`src/rtl/bus_uart_if.sv`:
```
// Device-side request/response bundle between the bus hub and the UART.
// Same-cycle request qualification; the response is a one-cycle done pulse carrying rdata.
interface bus_uart_if;
    logic [31:0] addr;
    logic [31:0] wdata;
    logic [3:0]  wmask;
    logic        wen;
    logic        ren;
    logic        active;
    logic [31:0] rdata;
    logic        done;

    modport master (
        output addr, wdata, wmask, wen, ren, active,
        input  rdata, done
    );

    modport slave (
        input  addr, wdata, wmask, wen, ren, active,
        output rdata, done
    );
endinterface

```
`src/rtl/bus_uart.sv`:
```
// Memory-mapped 8N1 UART: bus request answered with done one cycle later, TX from a FIFO, RX into one holding register.
// A push to a full TX FIFO is dropped but still completes; a new RX byte overwrites an unread one.
module bus_uart_fifo #(
    parameter int DEPTH = 8,
    parameter int WIDTH = 8
) (
    input  logic                    clk,
    input  logic                    rst,
    input  logic                    push_vld,
    input  logic [WIDTH-1:0]        push_dat,
    input  logic                    pop_vld,
    output logic [WIDTH-1:0]        head_dat,
    output logic [$clog2(DEPTH):0]  count
);
    localparam int PW = $clog2(DEPTH);
    localparam logic [PW:0] DEPTH_C = (PW+1)'(DEPTH);

    logic [WIDTH-1:0] mem [DEPTH];
    logic [PW-1:0]    wr_ptr_q, rd_ptr_q;
    logic [PW:0]      count_q;
    logic             do_push, do_pop;

    // Fullness is judged on the count before any same-cycle pop.
    assign do_push  = push_vld && (count_q < DEPTH_C);
    assign do_pop   = pop_vld && (count_q != '0);
    assign head_dat = mem[rd_ptr_q];
    assign count    = count_q;

    always_ff @(posedge clk) begin
        if (do_push) mem[wr_ptr_q] <= push_dat;
    end

    always_ff @(posedge clk or negedge rst) begin
        if (!rst) begin
            wr_ptr_q <= '0;
            rd_ptr_q <= '0;
            count_q  <= '0;
        end else begin
            if (do_push) wr_ptr_q <= wr_ptr_q + 1'b1;
            if (do_pop)  rd_ptr_q <= rd_ptr_q + 1'b1;
            case ({do_push, do_pop})
                2'b10:   count_q <= count_q + 1'b1;
                2'b01:   count_q <= count_q - 1'b1;
                default: count_q <= count_q;
            endcase
        end
    end
endmodule

module bus_uart #(
    parameter int          TX_DEPTH  = 8,
    parameter logic [15:0] DIV_RESET = 16'd103
) (
    input  logic       clk,
    input  logic       rst,
    bus_uart_if.slave  bus,
    output logic       uart_tx,
    input  logic       uart_rx
);
    localparam int CW = $clog2(TX_DEPTH) + 1;
    localparam logic [CW-1:0] TX_DEPTH_C = CW'(TX_DEPTH);

    typedef enum logic {B_IDLE, B_RESP} bus_state_t;
    typedef enum logic [1:0] {U_IDLE, U_START, U_DATA, U_STOP} uart_state_t;

    bus_state_t  bus_state_q, bus_state_d;
    uart_state_t tx_state_q, tx_state_d, rx_state_q, rx_state_d;

    logic        accept, is_wr, is_rd, data_rd, stat_rd, tx_push, div_wr;
    logic [1:0]  sel;
    logic [31:0] rd_val, rdata_q;
    logic [15:0] div_q;

    logic [7:0]    fifo_head;
    logic [CW-1:0] fifo_count;
    logic          tx_pop, tx_full, tx_empty, tx_busy;
    logic [15:0]   tx_cnt_q, tx_cnt_d, tx_div_q, tx_div_d;
    logic [7:0]    tx_shift_q, tx_shift_d;
    logic [2:0]    tx_bit_q, tx_bit_d;
    logic          tx_line_q, tx_line_d;

    logic        rx_s1_q, rx_s2_q;
    logic [15:0] rx_cnt_q, rx_cnt_d, rx_div_q, rx_div_d;
    logic [7:0]  rx_shift_q, rx_shift_d, rx_byte_q;
    logic [2:0]  rx_bit_q, rx_bit_d;
    logic        rx_wait_q, rx_wait_d, rx_store, rx_ferr_set;
    logic        rx_valid_q, rx_overrun_q, frame_err_q;
    logic [16:0] rx_half;
    logic        unused_bits;

    assign unused_bits = ^{bus.addr[31:4], bus.addr[1:0], bus.wdata[31:16], bus.wmask[3:2], rx_half[16]};

    // Bus request FSM
    always_comb begin
        bus_state_d = bus_state_q;
        accept      = 1'b0;
        case (bus_state_q)
            B_IDLE: if (bus.active && (bus.ren || bus.wen)) begin
                accept      = 1'b1;
                bus_state_d = B_RESP;
            end
            B_RESP:  bus_state_d = B_IDLE;
            default: bus_state_d = B_IDLE;
        endcase
    end

    assign sel     = bus.addr[3:2];
    assign is_wr   = accept && bus.wen;
    assign is_rd   = accept && bus.ren && !bus.wen;
    assign data_rd = is_rd && (sel == 2'd0);
    assign stat_rd = is_rd && (sel == 2'd1);
    assign tx_push = is_wr && (sel == 2'd0) && bus.wmask[0];
    assign div_wr  = is_wr && (sel == 2'd2);

    assign tx_full  = (fifo_count == TX_DEPTH_C);
    assign tx_empty = (fifo_count == '0);
    assign tx_busy  = (tx_state_q != U_IDLE);

    always_comb begin
        case (sel)
            2'd0:    rd_val = {23'b0, rx_valid_q, rx_byte_q};
            2'd1:    rd_val = {26'b0, frame_err_q, tx_busy, rx_overrun_q, rx_valid_q, tx_empty, tx_full};
            2'd2:    rd_val = {16'b0, div_q};
            default: rd_val = '0;
        endcase
    end

    assign bus.done  = (bus_state_q == B_RESP);
    assign bus.rdata = rdata_q;
    assign uart_tx   = tx_line_q;

    bus_uart_fifo #(.DEPTH(TX_DEPTH), .WIDTH(8)) u_tx_fifo (
        .clk      (clk),
        .rst      (rst),
        .push_vld (tx_push),
        .push_dat (bus.wdata[7:0]),
        .pop_vld  (tx_pop),
        .head_dat (fifo_head),
        .count    (fifo_count)
    );

    // TX engine; the line is registered so the start bit appears the cycle after the pop.
    always_comb begin
        tx_state_d = tx_state_q;
        tx_cnt_d   = tx_cnt_q;
        tx_div_d   = tx_div_q;
        tx_shift_d = tx_shift_q;
        tx_bit_d   = tx_bit_q;
        tx_line_d  = tx_line_q;
        tx_pop     = 1'b0;
        case (tx_state_q)
            U_IDLE: if (!tx_empty) begin
                tx_pop     = 1'b1;
                tx_div_d   = div_q;
                tx_cnt_d   = div_q;
                tx_shift_d = fifo_head;
                tx_line_d  = 1'b0;
                tx_state_d = U_START;
            end
            U_START: if (tx_cnt_q == '0) begin
                tx_cnt_d   = tx_div_q;
                tx_bit_d   = 3'd0;
                tx_line_d  = tx_shift_q[0];
                tx_state_d = U_DATA;
            end else begin
                tx_cnt_d = tx_cnt_q - 16'd1;
            end
            U_DATA: if (tx_cnt_q == '0) begin
                tx_cnt_d = tx_div_q;
                if (tx_bit_q == 3'd7) begin
                    tx_line_d  = 1'b1;
                    tx_state_d = U_STOP;
                end else begin
                    tx_bit_d   = tx_bit_q + 3'd1;
                    tx_shift_d = {1'b0, tx_shift_q[7:1]};
                    tx_line_d  = tx_shift_q[1];
                end
            end else begin
                tx_cnt_d = tx_cnt_q - 16'd1;
            end
            U_STOP: if (tx_cnt_q == '0) begin
                // Chain straight into the next start bit when more data is queued.
                if (!tx_empty) begin
                    tx_pop     = 1'b1;
                    tx_div_d   = div_q;
                    tx_cnt_d   = div_q;
                    tx_shift_d = fifo_head;
                    tx_line_d  = 1'b0;
                    tx_state_d = U_START;
                end else begin
                    tx_state_d = U_IDLE;
                end
            end else begin
                tx_cnt_d = tx_cnt_q - 16'd1;
            end
            default: tx_state_d = U_IDLE;
        endcase
    end

    assign rx_half = ({1'b0, div_q} + 17'd1) >> 1;

    // RX engine; START waits half a bit so DATA samples land mid-bit.
    always_comb begin
        rx_state_d  = rx_state_q;
        rx_cnt_d    = rx_cnt_q;
        rx_div_d    = rx_div_q;
        rx_shift_d  = rx_shift_q;
        rx_bit_d    = rx_bit_q;
        rx_wait_d   = rx_wait_q;
        rx_store    = 1'b0;
        rx_ferr_set = 1'b0;
        case (rx_state_q)
            U_IDLE: if (!rx_s2_q) begin
                rx_div_d   = div_q;
                rx_cnt_d   = rx_half[15:0] - 16'd1;
                rx_state_d = U_START;
            end
            U_START: if (rx_cnt_q == '0) begin
                rx_cnt_d   = rx_div_q;
                rx_bit_d   = 3'd0;
                rx_state_d = rx_s2_q ? U_IDLE : U_DATA;
            end else begin
                rx_cnt_d = rx_cnt_q - 16'd1;
            end
            U_DATA: if (rx_cnt_q == '0) begin
                rx_shift_d = {rx_s2_q, rx_shift_q[7:1]};
                rx_cnt_d   = rx_div_q;
                if (rx_bit_q == 3'd7) rx_state_d = U_STOP;
                else                  rx_bit_d   = rx_bit_q + 3'd1;
            end else begin
                rx_cnt_d = rx_cnt_q - 16'd1;
            end
            U_STOP: if (rx_wait_q) begin
                if (rx_s2_q) begin
                    rx_wait_d  = 1'b0;
                    rx_state_d = U_IDLE;
                end
            end else if (rx_cnt_q == '0) begin
                if (rx_s2_q) begin
                    rx_store   = 1'b1;
                    rx_state_d = U_IDLE;
                end else begin
                    rx_ferr_set = 1'b1;
                    rx_wait_d   = 1'b1;
                end
            end else begin
                rx_cnt_d = rx_cnt_q - 16'd1;
            end
            default: rx_state_d = U_IDLE;
        endcase
    end

    always_ff @(posedge clk or negedge rst) begin
        if (!rst) begin
            bus_state_q  <= B_IDLE;
            rdata_q      <= '0;
            div_q        <= DIV_RESET;
            tx_state_q   <= U_IDLE;
            tx_cnt_q     <= '0;
            tx_div_q     <= '0;
            tx_shift_q   <= '0;
            tx_bit_q     <= '0;
            tx_line_q    <= 1'b1;
            rx_s1_q      <= 1'b1;
            rx_s2_q      <= 1'b1;
            rx_state_q   <= U_IDLE;
            rx_cnt_q     <= '0;
            rx_div_q     <= '0;
            rx_shift_q   <= '0;
            rx_bit_q     <= '0;
            rx_wait_q    <= 1'b0;
            rx_byte_q    <= '0;
            rx_valid_q   <= 1'b0;
            rx_overrun_q <= 1'b0;
            frame_err_q  <= 1'b0;
        end else begin
            bus_state_q <= bus_state_d;
            if (accept)                  rdata_q <= is_rd ? rd_val : 32'd0;
            else if (bus_state_q == B_RESP) rdata_q <= '0;
            if (div_wr && bus.wmask[0]) div_q[7:0]  <= bus.wdata[7:0];
            if (div_wr && bus.wmask[1]) div_q[15:8] <= bus.wdata[15:8];

            tx_state_q <= tx_state_d;
            tx_cnt_q   <= tx_cnt_d;
            tx_div_q   <= tx_div_d;
            tx_shift_q <= tx_shift_d;
            tx_bit_q   <= tx_bit_d;
            tx_line_q  <= tx_line_d;

            rx_s1_q    <= uart_rx;
            rx_s2_q    <= rx_s1_q;
            rx_state_q <= rx_state_d;
            rx_cnt_q   <= rx_cnt_d;
            rx_div_q   <= rx_div_d;
            rx_shift_q <= rx_shift_d;
            rx_bit_q   <= rx_bit_d;
            rx_wait_q  <= rx_wait_d;
            if (rx_store) rx_byte_q <= rx_shift_q;
            // New events win over same-cycle read-to-clear.
            rx_valid_q   <= rx_store || (rx_valid_q && !data_rd);
            rx_overrun_q <= (rx_store && rx_valid_q && !data_rd) || (rx_overrun_q && !stat_rd);
            frame_err_q  <= rx_ferr_set || (frame_err_q && !stat_rd);
        end
    end
endmodule

```
`src/flat_wrapper.sv`:
```
// flat-port wrapper written by rule: the top's interface ports become plain ports
module bus_uart_flat 
#(
    parameter int          TX_DEPTH  = 8,
    parameter logic [15:0] DIV_RESET = 16'd103
)
  (clk, rst, uart_tx, uart_rx, bus_addr, bus_wdata, bus_wmask, bus_wen, bus_ren, bus_active, bus_rdata, bus_done);
  bus_uart_if bus_i ();
  input  logic clk;
  input  logic rst;
  output logic uart_tx;
  input  logic uart_rx;
  input wire logic [$bits(bus_i.addr)-1:0] bus_addr;
  input wire logic [$bits(bus_i.wdata)-1:0] bus_wdata;
  input wire logic [$bits(bus_i.wmask)-1:0] bus_wmask;
  input wire logic [$bits(bus_i.wen)-1:0] bus_wen;
  input wire logic [$bits(bus_i.ren)-1:0] bus_ren;
  input wire logic [$bits(bus_i.active)-1:0] bus_active;
  output wire logic [$bits(bus_i.rdata)-1:0] bus_rdata;
  output wire logic [$bits(bus_i.done)-1:0] bus_done;
  assign bus_i.addr = bus_addr;
  assign bus_i.wdata = bus_wdata;
  assign bus_i.wmask = bus_wmask;
  assign bus_i.wen = bus_wen;
  assign bus_i.ren = bus_ren;
  assign bus_i.active = bus_active;
  assign bus_rdata = bus_i.rdata;
  assign bus_done = bus_i.done;
  bus_uart #(.TX_DEPTH(TX_DEPTH), .DIV_RESET(DIV_RESET)) u_core (.clk(clk), .rst(rst), .bus(bus_i), .uart_tx(uart_tx), .uart_rx(uart_rx));
endmodule
```
`config.mk`:
```
export PLATFORM = asap7
export DESIGN_NAME = bus_uart_flat
export DESIGN_NICKNAME = d
export VERILOG_FILES = /design/src/rtl/bus_uart_if.sv /design/src/rtl/bus_uart.sv /design/src/flat_wrapper.sv
export SDC_FILE = /design/constraint.sdc
export NUM_CORES = 1
export LEC_CHECK = 0
export BUFFER_PORTS_ARGS = -buffer_cell BUFx2_ASAP7_75t_R
export CELL_PAD_IN_SITES_DETAIL_PLACEMENT = 1
export CELL_PAD_IN_SITES_GLOBAL_PLACEMENT = 2
export CORE_MARGIN = 1.2
export CORE_UTILIZATION = 35
export CORNER = WC
export DETAILED_ROUTE_END_ITERATION = 8
export PLACE_DENSITY_LB_ADDON = 0.1
export SYNTH_ARGS = -nofsm -noshare
export SYNTH_HDL_FRONTEND = slang
export SYNTH_HIERARCHICAL = 1
export SYNTH_MINIMUM_KEEP_SIZE = 0
export SYNTH_SLANG_ARGS = --single-unit
```
`constraint.sdc`:
```
# times in ps, capacitances in fF
create_clock -name clk -period 1564 [get_ports clk]
set_input_delay 312.8 -clock clk [delete_from_list [all_inputs] [get_ports clk]]
set_output_delay 312.8 -clock clk [all_outputs]
set_load 2 [all_outputs]
```
# Word-level counts from Yosys, hierarchy flattened
# Memories as Yosys holds them, arrays and structs flattened.
# Cells that the tools add are included.
# classes
n_eq_ne	27
magnitude_cmp	1
n_mux	69
n_addsub	10
n_reduce_logical	51
bitwise_logic	2
# ops
op	count
$mux W16	10
$pmux W16 S3	3
$mux W32	2
$sub A16 B1 Y16 const B	3
$logic_not A16 Y1	2
$mux W8	4
$pmux W16 S2	1
$mux W2	13
$pmux W8 S3	1
$mux W1	21
$logic_and A1 B1 Y1	18
$mux W3	6
$add A16 B1 Y17 const B	1
$pmux W2 S4	2
$ne A2 B1 Y1 const B	7
$add A3 B1 Y3 const B	4
$eq A2 B2 Y1 const B	6
$ne A2 B2 Y1 const B	6
$pmux W3 S2	2
$reduce_and A4 Y1	3
$reduce_bool A2 Y1	6
$reduce_and A5 Y1	2
$eq A2 B1 Y1 const B	4
$pmux W4 S2	1
other kinds (18)	32
# word_totals
input_bits	74
ramBits	64
wordCells	186
mem_count	1
output_inout_bits	34
regBits	164
# mem_list
name	depth	word_bits	rd	rd_clocked_by_memory_dff	write_ports	line	text
u_core.u_tx_fifo.mem	8	8	1	0	1	bus_uart.sv:18	logic [WIDTH-1:0] mem [DEPTH];

# Logic depth before layout (Yosys ltp)
# Gate-level depths: netlist of the first run.
# depth
depth_word	10
depth_mapped	16
ltp_nobuf	14

# Cells and area by module
# Netlist of the first run, hierarchy kept.
# modules_own_cells
module	instances	cells_per_inst	area_per_inst_um2	seq_area_each_um2
bus_uart	1	823	118.900	52.313
bus_uart_fifo	1	397	53.756	22.453

# Worst setup path before layout of the first run
# No wires, ideal clock.
# synth_timing
path_type	in2reg
startpoint	in bus_active
endpoint	reg u_core.u_tx_fifo.count_q[2] (netlist: u_core/u_tx_fifo/count[2])
setup_time_ps	34.2
t_required_ps	1529.8
path_buffers	1
setup_slack_ps	775.9
cell_stages	12
t_arrival_ps	753.9
path_cell_list	INVx1 > AO21x1 > NOR2x1 > AND5x1 > BUFx12f > NAND2x2 > AND2x2 > FAx1 > INVx1 > OR4x1 > OA21x2 > XNOR2x2
# synth_between
elab_chain_cells	9
word_cells_on_any_way	11
cone_classes	2 x eq/ne; 3 x mux; 6 x reduce/logical
# synth_rtl
item	line	text
from (decl)	flat_wrapper.sv:18	input wire logic [$bits(bus_i.active)-1:0] bus_active;
$logic_and A1 B1 Y1 (*)	bus_uart.sv:98	B_IDLE: if (bus.active && (bus.ren || bus.wen)) begin
$mux W1 (*)	bus_uart.sv:98	
$mux W1 (*)	bus_uart.sv:97	case (bus_state_q)
named net u_core.accept	bus_uart.sv:69	logic accept, is_wr, is_rd, data_rd, stat_rd, tx_push, div_wr;
$logic_and A1 B1 Y1 (*)	bus_uart.sv:108	assign is_wr = accept && bus.wen;
$logic_and A1 B1 Y1 (*) (2 in a row)	bus_uart.sv:112	assign tx_push = is_wr && (sel == 2'd0) && bus.wmask[0];
named net u_core.tx_push	bus_uart.sv:69	
$logic_and A1 B1 Y1 (*)	bus_uart.sv:24	assign do_push = push_vld && (count_q < DEPTH_C);
$eq A2 B1 Y1 or $eq A2 B2 Y1 (tied branches)	bus_uart.sv:41	case ({do_push, do_pop})
$pmux W4 S2 or $reduce_bool A2 Y1 (tied branches)	--	
to (signal assigned)	bus_uart.sv:42	2'b10: count_q <= count_q + 1'b1;
to (signal assigned)	bus_uart.sv:43	2'b01: count_q <= count_q - 1'b1;
to (signal assigned)	bus_uart.sv:44	default: count_q <= count_q;
to (decl)	bus_uart.sv:20	logic [PW:0] count_q;
# Mark *: on every way through the listed nets, which the timed path passes. The rest lies on a longest branch.
# A chain may end at the register's enable or synchronous reset.

# Final worst setup path of the first run
# layout_timing
startpoint	reg u_core.tx_cnt_q[0]
endpoint	reg u_core.u_tx_fifo.count_q[2] (netlist: u_core/u_tx_fifo/count[2])
# layout_between
elab_chain_cells	6
word_cells_on_any_way	8
cone_classes	2 x eq/ne; 3 x mux; 3 x reduce/logical
# layout_rtl
item	line	text
from (decl)	bus_uart.sv:77	logic [15:0] tx_cnt_q, tx_cnt_d, tx_div_q, tx_div_d;
from (signal assigned)	bus_uart.sv:284	tx_cnt_q <= tx_cnt_d;
$logic_not A16 Y1 (*)	bus_uart.sv:181	U_STOP: if (tx_cnt_q == '0) begin
$mux W1 (*)	bus_uart.sv:181	
$pmux W1 S2 (*)	bus_uart.sv:151	case (tx_state_q)
$logic_and A1 B1 Y1 (*)	bus_uart.sv:25	assign do_pop = pop_vld && (count_q != '0);
$eq A2 B1 Y1 or $eq A2 B2 Y1 (tied branches)	bus_uart.sv:41	
$pmux W4 S2 or $reduce_bool A2 Y1 (tied branches)	--	
# Every way passes the cells marked *; elsewhere a longest branch is shown, timed or not.

==> results by group, run 1 <==
Status
  • Status: finished, final reports clean

STA
  • Final period utilization: 0.6357
  • Unrepaired setup endpoints after global routing: false
  • Fmax: 1.006 GHz
  • Clock skew: 10.91 ps
  • Relative slew slack: 0.2000
  • Final worst slack: 569.8 ps
  • Setup_tns: 0 ps
  • Fin crit period: 994.2 ps
  • Final Setup Violations: 0
  • Hold Vio Cnt, Final: 0
  • Slew Limit Fails: 0
  • Slew @ Worst Pin: 256.0 ps

Pwr
  • Leak: 2.092 uW
  • Clk pwr share: 0.355
  • P per Cell Area: 1551 nW/um^2
  • Sequential power share: 0.480
  • VDD IR-drop max: 0.0005837 V
  • Switch Pwr: 84.35 uW
  • Cell internal pwr: 200.1 uW
  • Combinational power share: 0.164
  • Switching Share: 0.2943

GRT
  • Vias in the first global route: 10500
  • Grt ovf: 0
  • Largest net degree at the start of global routing: 68
  • First-pass GRT wire length: 6125 um
  • Tot GR Track Use: 0.07939

CTS
  • Root Driver: BUFx8
  • CTS tree: built
  • # hold bufs at CTS: 0
  • Number of buffers created by CTS: 15
  • Clock-pin slew on the worst setup and hold paths: 21 ps
  • Postcts setup bufs: 0
  • Clock Sinks: 212
  • H-tree levels: 1
  • CTS Buffer Depth: 3
  • Gates resized, CTS repair: 0
  • Worst skew pair latency: 120 ps

Detailed routing
  • Via count: 11370
  • Routed WL: 4043 um
  • DRC Markers: 0
  • Via density per instance: 7.478
  • DR pass1 iterations: 4
  • Initial DRC Count: 260
  • ANT nets after route: 0
  • Routed WL per cell: 2.658 um

Yosys
  • Simple-Gate Fraction of Synth Area: 0.2039
  • Mapped Avg Cell Area: 0.1415 sq um
  • Mapped Cells: 1220
  • Yosys reg bits: 212
  • Post-synth top flop: DFFASRHQNx1
  • Netlist cell types: 45
  • Largest family of logic cells by synthesized area: compound AO/OA/AOI/OAI gates
  • Complex-gate fraction of the synthesized area: 0.2412
  • Syn. warnings: 34
  • Share of flip-flops with an asynchronous set or reset: 0.6981
  • Share of the yosys chip area belonging to registers: 0.4330
  • Adder-Cell Fraction of Synth Area: 0.001182
  • XOR/XNOR Fraction of Synth Area: 0.03910
  • Mapped Area: 172.7 sq um

Place
  • GPL Wtd Cong: 0.5342
  • DP Worst Slack: 573.7 ps
  • Post-DP HPWL: 2724 um
  • Port Buf Inserts: 43

Floorplanning
  • DIE AREA: 605.7 sq um
  • Starting Density: 0.3566
  • Std cell rows: 81
  • Ports: 108
  • Core area: 484.2 sq um
  • Die X-Extent: 24.61 um
  • Die height: 24.61 um

Worst setup path
  • CP delay by family, top: simple AND/OR/NAND/NOR gates
  • CP bufs+invs: 3
  • WS Path Type: register to register
  • Crit path cell chain: AND5x2 > AND5x1 > AND4x1 > NOR2x1 > OR3x1 > INVx2 > INVx1 > NOR2x1 > AND2x2 > FAx1 > INVx1 > NAND2x1 > OA21x2 > XNOR2x2
  • Critical Path Fanout Max: 24
  • Crit path arrival time: 1083 ps
  • CP Launch Type: register
  • Kind of end point of the critical path: register
  • CP max stage delay: 126 ps
  • Slowest CP cell: DFFASRHQNx1
  • Req. time, crit path: 1653 ps

Final layout
  • Fraction of layout cells with a size suffix above 1: 0.2767
  • Most frequent cells in the layout: DFFASRHQNx1, TIEHIx1, NAND2x1
  • Syn-to-layout area delta: 7.026%
  • Nets@finish: 1425
  • Diodes inserted: 0
  • Fin util: 0.3816

Job
  • Number of max-cap violations: 0

Min path
  • Worst min path class: register to register
==> flip-flops by register name (all words and copies together), names as in the netlist, 2 cells and up <==
name,count
u_core/u_tx_fifo/count,4
u_core/tx_cnt_q,16
u_core/u_tx_fifo/rd_ptr_q,3
u_core/rx_div_q,16
u_core/div_q,16
u_core/rx_bit_q,3
u_core/rx_cnt_q,16
u_core/rx_shift_q,8
u_core/u_tx_fifo/wr_ptr_q,3
u_core/tx_div_q,16
u_core/rx_byte_q,8
u_core/u_tx_fifo/mem,64
u_core/tx_bit_q,3
u_core/bus.rdata,16
u_core/rx_state_q,2
u_core/tx_state_q,2
u_core/tx_shift_q,8
==> cells in the mapped netlist, types with 6 or more instances <==
cell type | number | share of area
AND2x2 | 62 | 0.031
AOI21x1 | 49 | 0.033
OR3x1 | 25 | 0.013
OA21x2 | 99 | 0.059
AND4x1 | 9 | 0.0053
BUFx6f | 12 | 0.010
AND3x1 | 28 | 0.014
OAI22x1 | 28 | 0.024
OAI21x1 | 23 | 0.016
AO32x1 | 15 | 0.010
BUFx3 | 11 | 0.0056
XNOR2x2 | 32 | 0.030
DFFASRHQNx1 | 148 | 0.32
OA22x2 | 6 | 0.0051
OR4x1 | 12 | 0.0071
OA211x2 | 39 | 0.026
OR2x2 | 29 | 0.015
BUFx2 | 76 | 0.032
XOR2x2 | 9 | 0.0084
NOR2x1 | 51 | 0.026
INVx1 | 94 | 0.024
AO21x1 | 96 | 0.049
DFFHQNx1 | 64 | 0.11
AND5x1 | 8 | 0.0054
AO221x1 | 11 | 0.0093
NAND2x1 | 140 | 0.071
==> logic make-up after synthesis <==
logic type,count (synthesis)
buffers and inverters,204
other,3
xor gates and xnor gates,42
AOI/OAI and AO/OA,379
and+or+nand+nor,379
adders and majority gates,1
DFF,212
==> power by group through the flow <==
stage                     logic [uW]  clock network [uW]  registers (uW)
after global placement          47.0                   0             140
after floorplan                 44.5                   0             133
after CTS                       47.4                 104             138
after global routing            49.8                 108             139
after detailed placement        47.3                   0             140
final                           47.1                 102             138
==> final cells by class <==
class	instances	area [sq um]
multi-input cells	801	83.79
repair buffers	57	4.316
tie cells	164	7.173
well taps	162	4.724
clock inverters	2	0.2187
clock buffers	24	5.365
inverters	99	4.432
fillers	2840	299.4
flip-flops and latches	212	74.77
==> layer usage <==
| layer | up-vias | routed length [um] | GRT usage |
|---|---|---|---|
| M7 | - | 0 | 0 |
| M6 | 0 | 0 | 0 |
| M5 | 0 | 79 | 0.01093 |
| M4 | 60 | 181 | 0.01438 |
| M3 | 349 | 1888 | 0.1574 |
| M2 | 6742 | 1894 | 0.2045 |
| M1 | 4223 | - | - |
==> final timing paths <==
kind	start	to	slack, ps	cells past startpoint
setup / recovery	u_core/tx_cnt_q[0]	u_core/u_tx_fifo/count[2]	570	14
hold / removal	u_core/rx_s1_q	u_core/rx_s2_q	68	1
setup reg to reg	u_core/tx_cnt_q[0]	u_core/u_tx_fifo/count[2]	570	14
hold reg to reg	u_core/rx_s1_q	u_core/rx_s2_q	68	1
max in group asynchronous	rst	u_core/div_q[5]	1113	2
min in group asynchronous	rst	u_core/rx_cnt_q[4]	210	1
==> stage by stage <==
stage	total power (uW)	hold slack, ps	cell area [sq um]	cells
6_report	286.6	67.91	184.8	1521
3_5_place_dp	187.7	68.53	179.2	1495
3_3_place_gp	187.3	67.75	179.2	1495
2_1_floorplan	177.3	67.23	179.7	1381
5_1_grt	296.9	71.58	184.8	1521
4_1_cts	289.2	68.18	184.8	1521
Power figures use the tool's default switching activity.
==> inputs of run 2 (changes only) <==
clock period = 990 ps   (was 1564 ps; I/O delays follow)
==> run 2 against run 1 <==
  * Utilization increased by 0.19 points
  * Worst hold slack got worse by 0.42 ps
  * Maximum frequency increased by 22%
  * Highest routed layer unchanged
  * Global-route usage decreased by 0.095 points
  * First-iteration DRC count decreased by 19%
  * Final cell count increased by 0.39%
==> results by group, run 2 (synthesized netlist as in run 1, its figures left out) <==
Status
  • Status: finished, final reports clean

Worst setup path
  • Crit path cell chain: AND5x2 > AND5x1 > AND4x1 > NOR2x1 > OR3x1 > INVx2 > INVx1 > NOR2x1 > AND2x2 > FAx1 > INVx1 > NAND2x1 > OA21x2 > XNOR2x2
  • Reg2Reg Launch Point: u_core/tx_cnt_q[0]
  • CP delay by family, top: simple AND/OR/NAND/NOR gates
  • Critical Path Fanout Max: 10 (-58%)
  • CP bufs+invs: 3 (unchanged)
  • Kind of end point of the critical path: register
  • WS Path Type: register to register
  • Crit path arrival time: 904 ps (-179 ps)
  • CP Launch Point: u_core/tx_cnt_q[0]
  • CP Launch Type: register
  • Req. time, crit path: 1079 ps (-574 ps)
  • Slowest CP cell: DFFASRHQNx1
  • CP max stage delay: 124 ps (about the same)

Final layout
  • Fraction of layout cells with a size suffix above 1: 0.2791 (+0.002447)
  • Diodes inserted: 0 (unchanged)
  • Largest register FFs: 64 (unchanged)
  • Syn-to-layout area delta: 7.558%
  • Most frequent cells in the layout: DFFASRHQNx1, TIEHIx1, NAND2x1
  • Reg with most FFs: u_core/u_tx_fifo/mem
  • Nets@finish: 1431 (+0.42%)

Floorplanning
  • Starting Density: 0.3566 (unchanged)
  • Std cell rows: 81 (unchanged)
  • DIE AREA: 605.7 sq um (unchanged)
  • Die X-Extent: 24.61 um (unchanged)
  • Die height: 24.61 um (unchanged)
  • Core area: 484.2 sq um (unchanged)
  • Ports: 108 (unchanged)

CTS
  • Clock-pin slew on the worst setup and hold paths: 22 ps (about the same)
  • Number of buffers created by CTS: 16 (+1)
  • CTS Buffer Depth: 3 (unchanged)
  • # hold bufs at CTS: 0 (unchanged)
  • Root Driver: BUFx8
  • Clock Sinks: 212 (unchanged)
  • CTS tree: built
  • Postcts setup bufs: 0 (unchanged)
  • H-tree levels: 1 (unchanged)
  • Gates resized, CTS repair: 0 (unchanged)
  • Worst skew pair latency: 125 ps (+5 ps)

Detailed routing
  • Initial DRC Count: 210 (-19%)
  • Routed WL: 4016 um (-0.67%)
  • M3 WL: 1898 um (+0.53%)
  • Routed WL per cell: 2.630 um (-1.1%)
  • M2 Wirelength: 1856 um (-2.0%)
  • DRC Markers: 0 (unchanged)
  • Via density per instance: 7.419 (-0.79%)
  • ANT nets after route: 0 (unchanged)
  • Wire length on M4: 197 um (+8.8%)
  • DR pass1 iterations: 3 (-1)
  • Via count: 11330 (-0.40%)

GRT
  • First-pass GRT wire length: 6073 um (-0.85%)
  • Grt ovf: 0 (unchanged)
  • Largest net degree at the start of global routing: 68 (unchanged)
  • Tot GR Track Use: 0.07844 (-0.0009480)
  • Vias in the first global route: 10380 (-1.1%)

STA
  • Slew @ Worst Pin: 244.5 ps (-11.51 ps)
  • Unrepaired setup endpoints after global routing: false
  • Hold_ws: 67.48 ps (-0.4231 ps)
  • Setup_tns: 0 ps (unchanged)
  • Final period utilization: 0.8236 (+0.1879)
  • Fmax: 1.226 GHz (+22%)
  • Clock skew: 14.08 ps (+3.174 ps)
  • Hold Vio Cnt, Final: 0 (unchanged)
  • Relative slew slack: 0.2360 (+0.03598)
  • Fin crit period: 815.4 ps (-178.9 ps)
  • Slew Limit Fails: 0 (unchanged)
  • Final Setup Violations: 0 (unchanged)

Place
  • Port Buf Inserts: 43 (unchanged)
  • Post-DP HPWL: 2713 um (-0.39%)
  • GPL Wtd Cong: 0.5333 (-0.17%)

Pwr
  • Leak: 2.106 uW (+0.66%)
  • VDD IR-drop max: 0.0009029 V (+55%)
  • P per Cell Area: 2469 nW/um^2 (+59%)

Min path
  • HP Start: u_core/rx_s1_q
  • Worst min path class: register to register

Job
  • Number of max-cap violations: 0 (unchanged)
run 2: changes by cell type in the layout (fill, tap and decap cells not counted), sizes merged:
cell,previous run,this run
CKINVDC,0,1
BUF,81,83
INV,101,104
run 2: path summary, 6_finish.rpt:
| path | slack (ps) | endpoint | cells after the start |
|---|---|---|---|
| worst min-delay path | 67 | u_core/rx_s2_q | 1 |
| max in group asynchronous | 672 | u_core/div_q[5] | 2 |
| worst max register to register | 175 | u_core/u_tx_fifo/count[2] | 14 |
| min in group asynchronous | 90 | u_core/rx_cnt_q[6] | 1 |
| worst max-delay path | 175 | u_core/u_tx_fifo/count[2] | 14 |
| worst min register to register | 67 | u_core/rx_s2_q | 1 |
run 2: cell type report:
| type | count | area, sq um |
|---|---|---|
| repair buffers | 62 | 4.680 |
| tie cells | 164 | 7.173 |
| inverters | 99 | 4.432 |
| clock inverters | 6 | 0.7290 |
| well taps | 162 | 4.724 |
| flip-flops and latches | 212 | 74.77 |
| clock buffers | 21 | 5.409 |
| fillers | 2814 | 298.5 |
| multi-input cells | 801 | 83.79 |
run 2: power breakdown:
part / leakage [uW] / internal (uW) / switching, uW / total, uW
logic: 1.39 / 38.1 / 37.4 / 76.9
clock network: 0.123 / 91.1 / 76.5 / 168
registers: 0.588 / 191 / 21.9 / 214
run 2: stage by stage:
| stage | cell area [sq um] | cells | setup slack [ps] | power, uW | util |
|---|---|---|---|---|---|
| floorplan | 179.7 | 1381 | 212.6 | 278.8 | - |
| global placement | 179.6 | 1500 | 181.2 | 295.2 | 0.3709 |
| detailed placement | 179.6 | 1500 | 184.6 | 295.5 | 0.3709 |
| CTS | 185.7 | 1527 | 174.6 | 464.1 | 0.3835 |
| global route | 185.7 | 1527 | 147.2 | 475.6 | 0.3835 |
| finish | 185.7 | 1527 | 174.6 | 458.5 | 0.3835 |
run 2: metal layers:
| layer | vias to the layer above | track usage | share of wire |
|---|---|---|---|
| M1 | 4235 | - | - |
| M2 | 6734 | 0.2043 | 0.46 |
| M3 | 308 | 0.1541 | 0.47 |
| M4 | 52 | 0.01558 | 0.049 |
| M5 | 0 | 0.008888 | 0.016 |
| M6 | 0 | 0 | 0 |
| M7 | - | 0 | 0 |
==> inputs of run 3 (changes only) <==
clock period = 780 ps   (was 990 ps; I/O delays follow)
==> run 3 against run 2 <==
  * Total power increased by 27%
  * Die area did not move
  * Critical path depth did not move
  * Combinational power rose by 28%
  * Final cell count rose by 0.85%
  * Wire length fell by 0.60%
  * Via count grew 0.20%
  * Clock-buffer cell count rose by 4
  * Register-to-register slack worse by 120 ps
  * Largest power group unchanged
  * Highest routed layer unchanged
==> results by group, run 3 (synthesized netlist as in run 1, its figures left out) <==
Pwr
  • P per Cell Area: 3112 nW/um^2 (+26%)
  • Sequential power share: 0.464 (-0.002)
  • Switching Share: 0.2942 (-0.001903)
  • Leak: 2.127 uW (+0.96%)
  • Final total power: 581.3 uW (+27%)
  • VDD IR-drop max: 0.001152 V (+28%)
  • Switch Pwr: 171.0 uW (+26%)
  • Combinational power share: 0.170 (+0.002)
  • Cell internal pwr: 408.1 uW (+27%)
  • Clk pwr share: 0.366 (about the same)

Worst setup path
  • Critical Path Fanout Max: 6 (-4)
  • Req. time, crit path: 868 ps (-212 ps)
  • R2r endpoint: u_core/u_tx_fifo/count[2]
  • Worst reg2reg path depth: 14 (unchanged)
  • Kind of end point of the critical path: register
  • WS Path Type: register to register
  • Crit path arrival time: 813 ps (-92 ps)
  • Setup slack, reg-to-reg: 55 ps (-120 ps)
  • Reg2Reg Launch Point: u_core/tx_cnt_q[3]
  • CP Launch Type: register

Final layout
  • Most frequent cells in the layout: DFFASRHQNx1, TIEHIx1, NAND2x1
  • Nets@finish: 1443 (+0.84%)
  • Fraction of layout cells with a size suffix above 1: 0.2866 (+0.007526)
  • Reg with most FFs: u_core/u_tx_fifo/mem
  • Final Instance Area: 186.8 sq um (+0.59%)
  • Filler cell count: 2872 (+2.1%)
  • Diodes inserted: 0 (unchanged)
  • Largest register FFs: 64 (unchanged)
  • Syn-to-layout area delta: 8.191%

Min path
  • Cells on Worst Hold Path: 1 (unchanged)
  • Hold endpoint: u_core/rx_s1_q
  • Worst min path class: input pin to register
  • HP Start: uart_rx

Place
  • Post-DP HPWL: 2742 um (+1.0%)
  • Placed inst area: 180.4 sq um (+0.49%)
  • DP Worst Slack: 64.21 ps (-120.4 ps)
  • Port Buf Inserts: 43 (unchanged)
  • GPL Wtd Cong: 0.5398 (+1.2%)

Job
  • Number of max-cap violations: 0 (unchanged)

STA
  • Final worst slack: 54.97 ps (-119.7 ps)
  • Hold Vio Cnt, Final: 0 (unchanged)
  • Hold_ws: 30.41 ps (-37.08 ps)
  • Fin crit period: 725.0 ps (-90.34 ps)
  • Unrepaired setup endpoints after global routing: false
  • Final period utilization: 0.9295 (+0.1059)
  • Setup_tns: 0 ps (unchanged)
  • Slew Limit Fails: 0 (unchanged)
  • Fmax: 1.379 GHz (+12%)
  • Slew @ Worst Pin: 253.9 ps (+9.473 ps)
  • Clock skew: 13.52 ps (-0.5622 ps)
  • Relative slew slack: 0.2064 (-0.02960)
  • Final Setup Violations: 0 (unchanged)

CTS
  • Clock Sinks: 212 (unchanged)
  • Gates resized, CTS repair: 0 (unchanged)
  • CTS Buffer Depth: 3 (unchanged)
  • # hold bufs at CTS: 0 (unchanged)
  • Postcts setup bufs: 0 (unchanged)
  • Root Driver: BUFx8
  • Worst skew pair latency: 125 ps (about the same)
  • CTS tree: built
  • H-tree levels: 1 (unchanged)
  • Number of buffers created by CTS: 16 (unchanged)
  • Clock-pin slew on the worst setup and hold paths: 22 ps (about the same)

Detailed routing
  • DRC Markers: 0 (unchanged)
  • ANT nets after route: 0 (unchanged)
  • Via count: 11350 (+0.20%)
  • Routed WL per cell: 2.592 um (-1.4%)
  • Routed WL: 3992 um (-0.60%)
  • DR pass1 iterations: 4 (+1)
  • Initial DRC Count: 187 (-11%)
  • Via density per instance: 7.371 (-0.64%)

Floorplanning
  • DIE AREA: 605.7 sq um (unchanged)
  • Std cell rows: 81 (unchanged)
  • Die height: 24.61 um (unchanged)
  • Core area: 484.2 sq um (unchanged)
  • Ports: 108 (unchanged)
  • Die X-Extent: 24.61 um (unchanged)
  • Starting Density: 0.3566 (unchanged)

GRT
  • Vias in the first global route: 10620 (+2.3%)
  • Largest net degree at the start of global routing: 61 (-10%)
  • Grt ovf: 0 (unchanged)
  • First-pass GRT wire length: 6077 um (about the same)
  • Tot GR Track Use: 0.07807 (-0.0003731)

Status
  • Status: finished, final reports clean
[run 3: cell type report]
| type | count | area, sq um | share of cell area |
|---|---|---|---|
| clock inverters | 3 | 0.7727 | 0.004137 |
| repair buffers | 74 | 5.555 | 0.02974 |
| clock buffers | 25 | 5.584 | 0.02989 |
| multi-input cells | 801 | 83.79 | 0.4486 |
| flip-flops and latches | 212 | 74.77 | 0.4002 |
| inverters | 99 | 4.432 | 0.02373 |
| tie cells | 164 | 7.173 | 0.03840 |
| well taps | 162 | 4.724 | 0.02529 |
[run 3: routing by layer]
| layer | global-route usage | vias to the layer above | wire, um |
|---|---|---|---|
| M1 | - | 4261 | - |
| M2 | 0.2047 | 6714 | 1886 |
| M3 | 0.1502 | 320 | 1842 |
| M4 | 0.01615 | 57 | 187 |
| M5 | 0.01086 | 0 | 75 |
| M6 | 0 | 0 | 0 |
| M7 | 0 | - | 0 |
[run 3: how the worst max path moves through the flow]
stage	from	end	slack, ps	depth (start not counted)
2_1_floorplan	u_core/tx_cnt_q[1]	u_core/u_tx_fifo/count[2]	3	16
4_1_cts	u_core/tx_cnt_q[3]	u_core/u_tx_fifo/count[2]	57	14
6_report	u_core/tx_cnt_q[3]	u_core/u_tx_fifo/count[2]	55	14
3_3_place_gp	u_core/tx_cnt_q[3]	u_core/u_tx_fifo/count[2]	63	14
5_1_grt	u_core/tx_cnt_q[3]	u_core/u_tx_fifo/count[2]	29	14
3_5_place_dp	u_core/tx_cnt_q[3]	u_core/u_tx_fifo/count[2]	64	14
[run 3: power by group through the flow]
stage	combinational (uW)	sequential [uW]	clock, uW
CTS	99.5	270	219
global placement	98.8	275	0
global route	105	271	227
finish	98.8	270	213
detailed placement	99.5	275	0
floorplan	87.6	266	0
[run 3: per-stage QoR]
step	utilization	cells
3_3_place_gp	0.3727	1512
6_report	0.3858	1540
3_5_place_dp	0.3727	1512
2_1_floorplan	-	1381
5_1_grt	0.3858	1540
4_1_cts	0.3858	1540
[run 3: critical path, stage by stage (launching register included)]
cell,delay (ps)
DFFASRHQNx1,110
AND5x2,80
AND5x1,78
AND4x1,60
NOR2x1,25
OR3x1,56
INVx2,16
INVx1,24
NOR2x1,46
AND2x2,47
FAx1,24
INVx1,27
NAND2x1,16
OA21x2,38
XNOR2x2,43
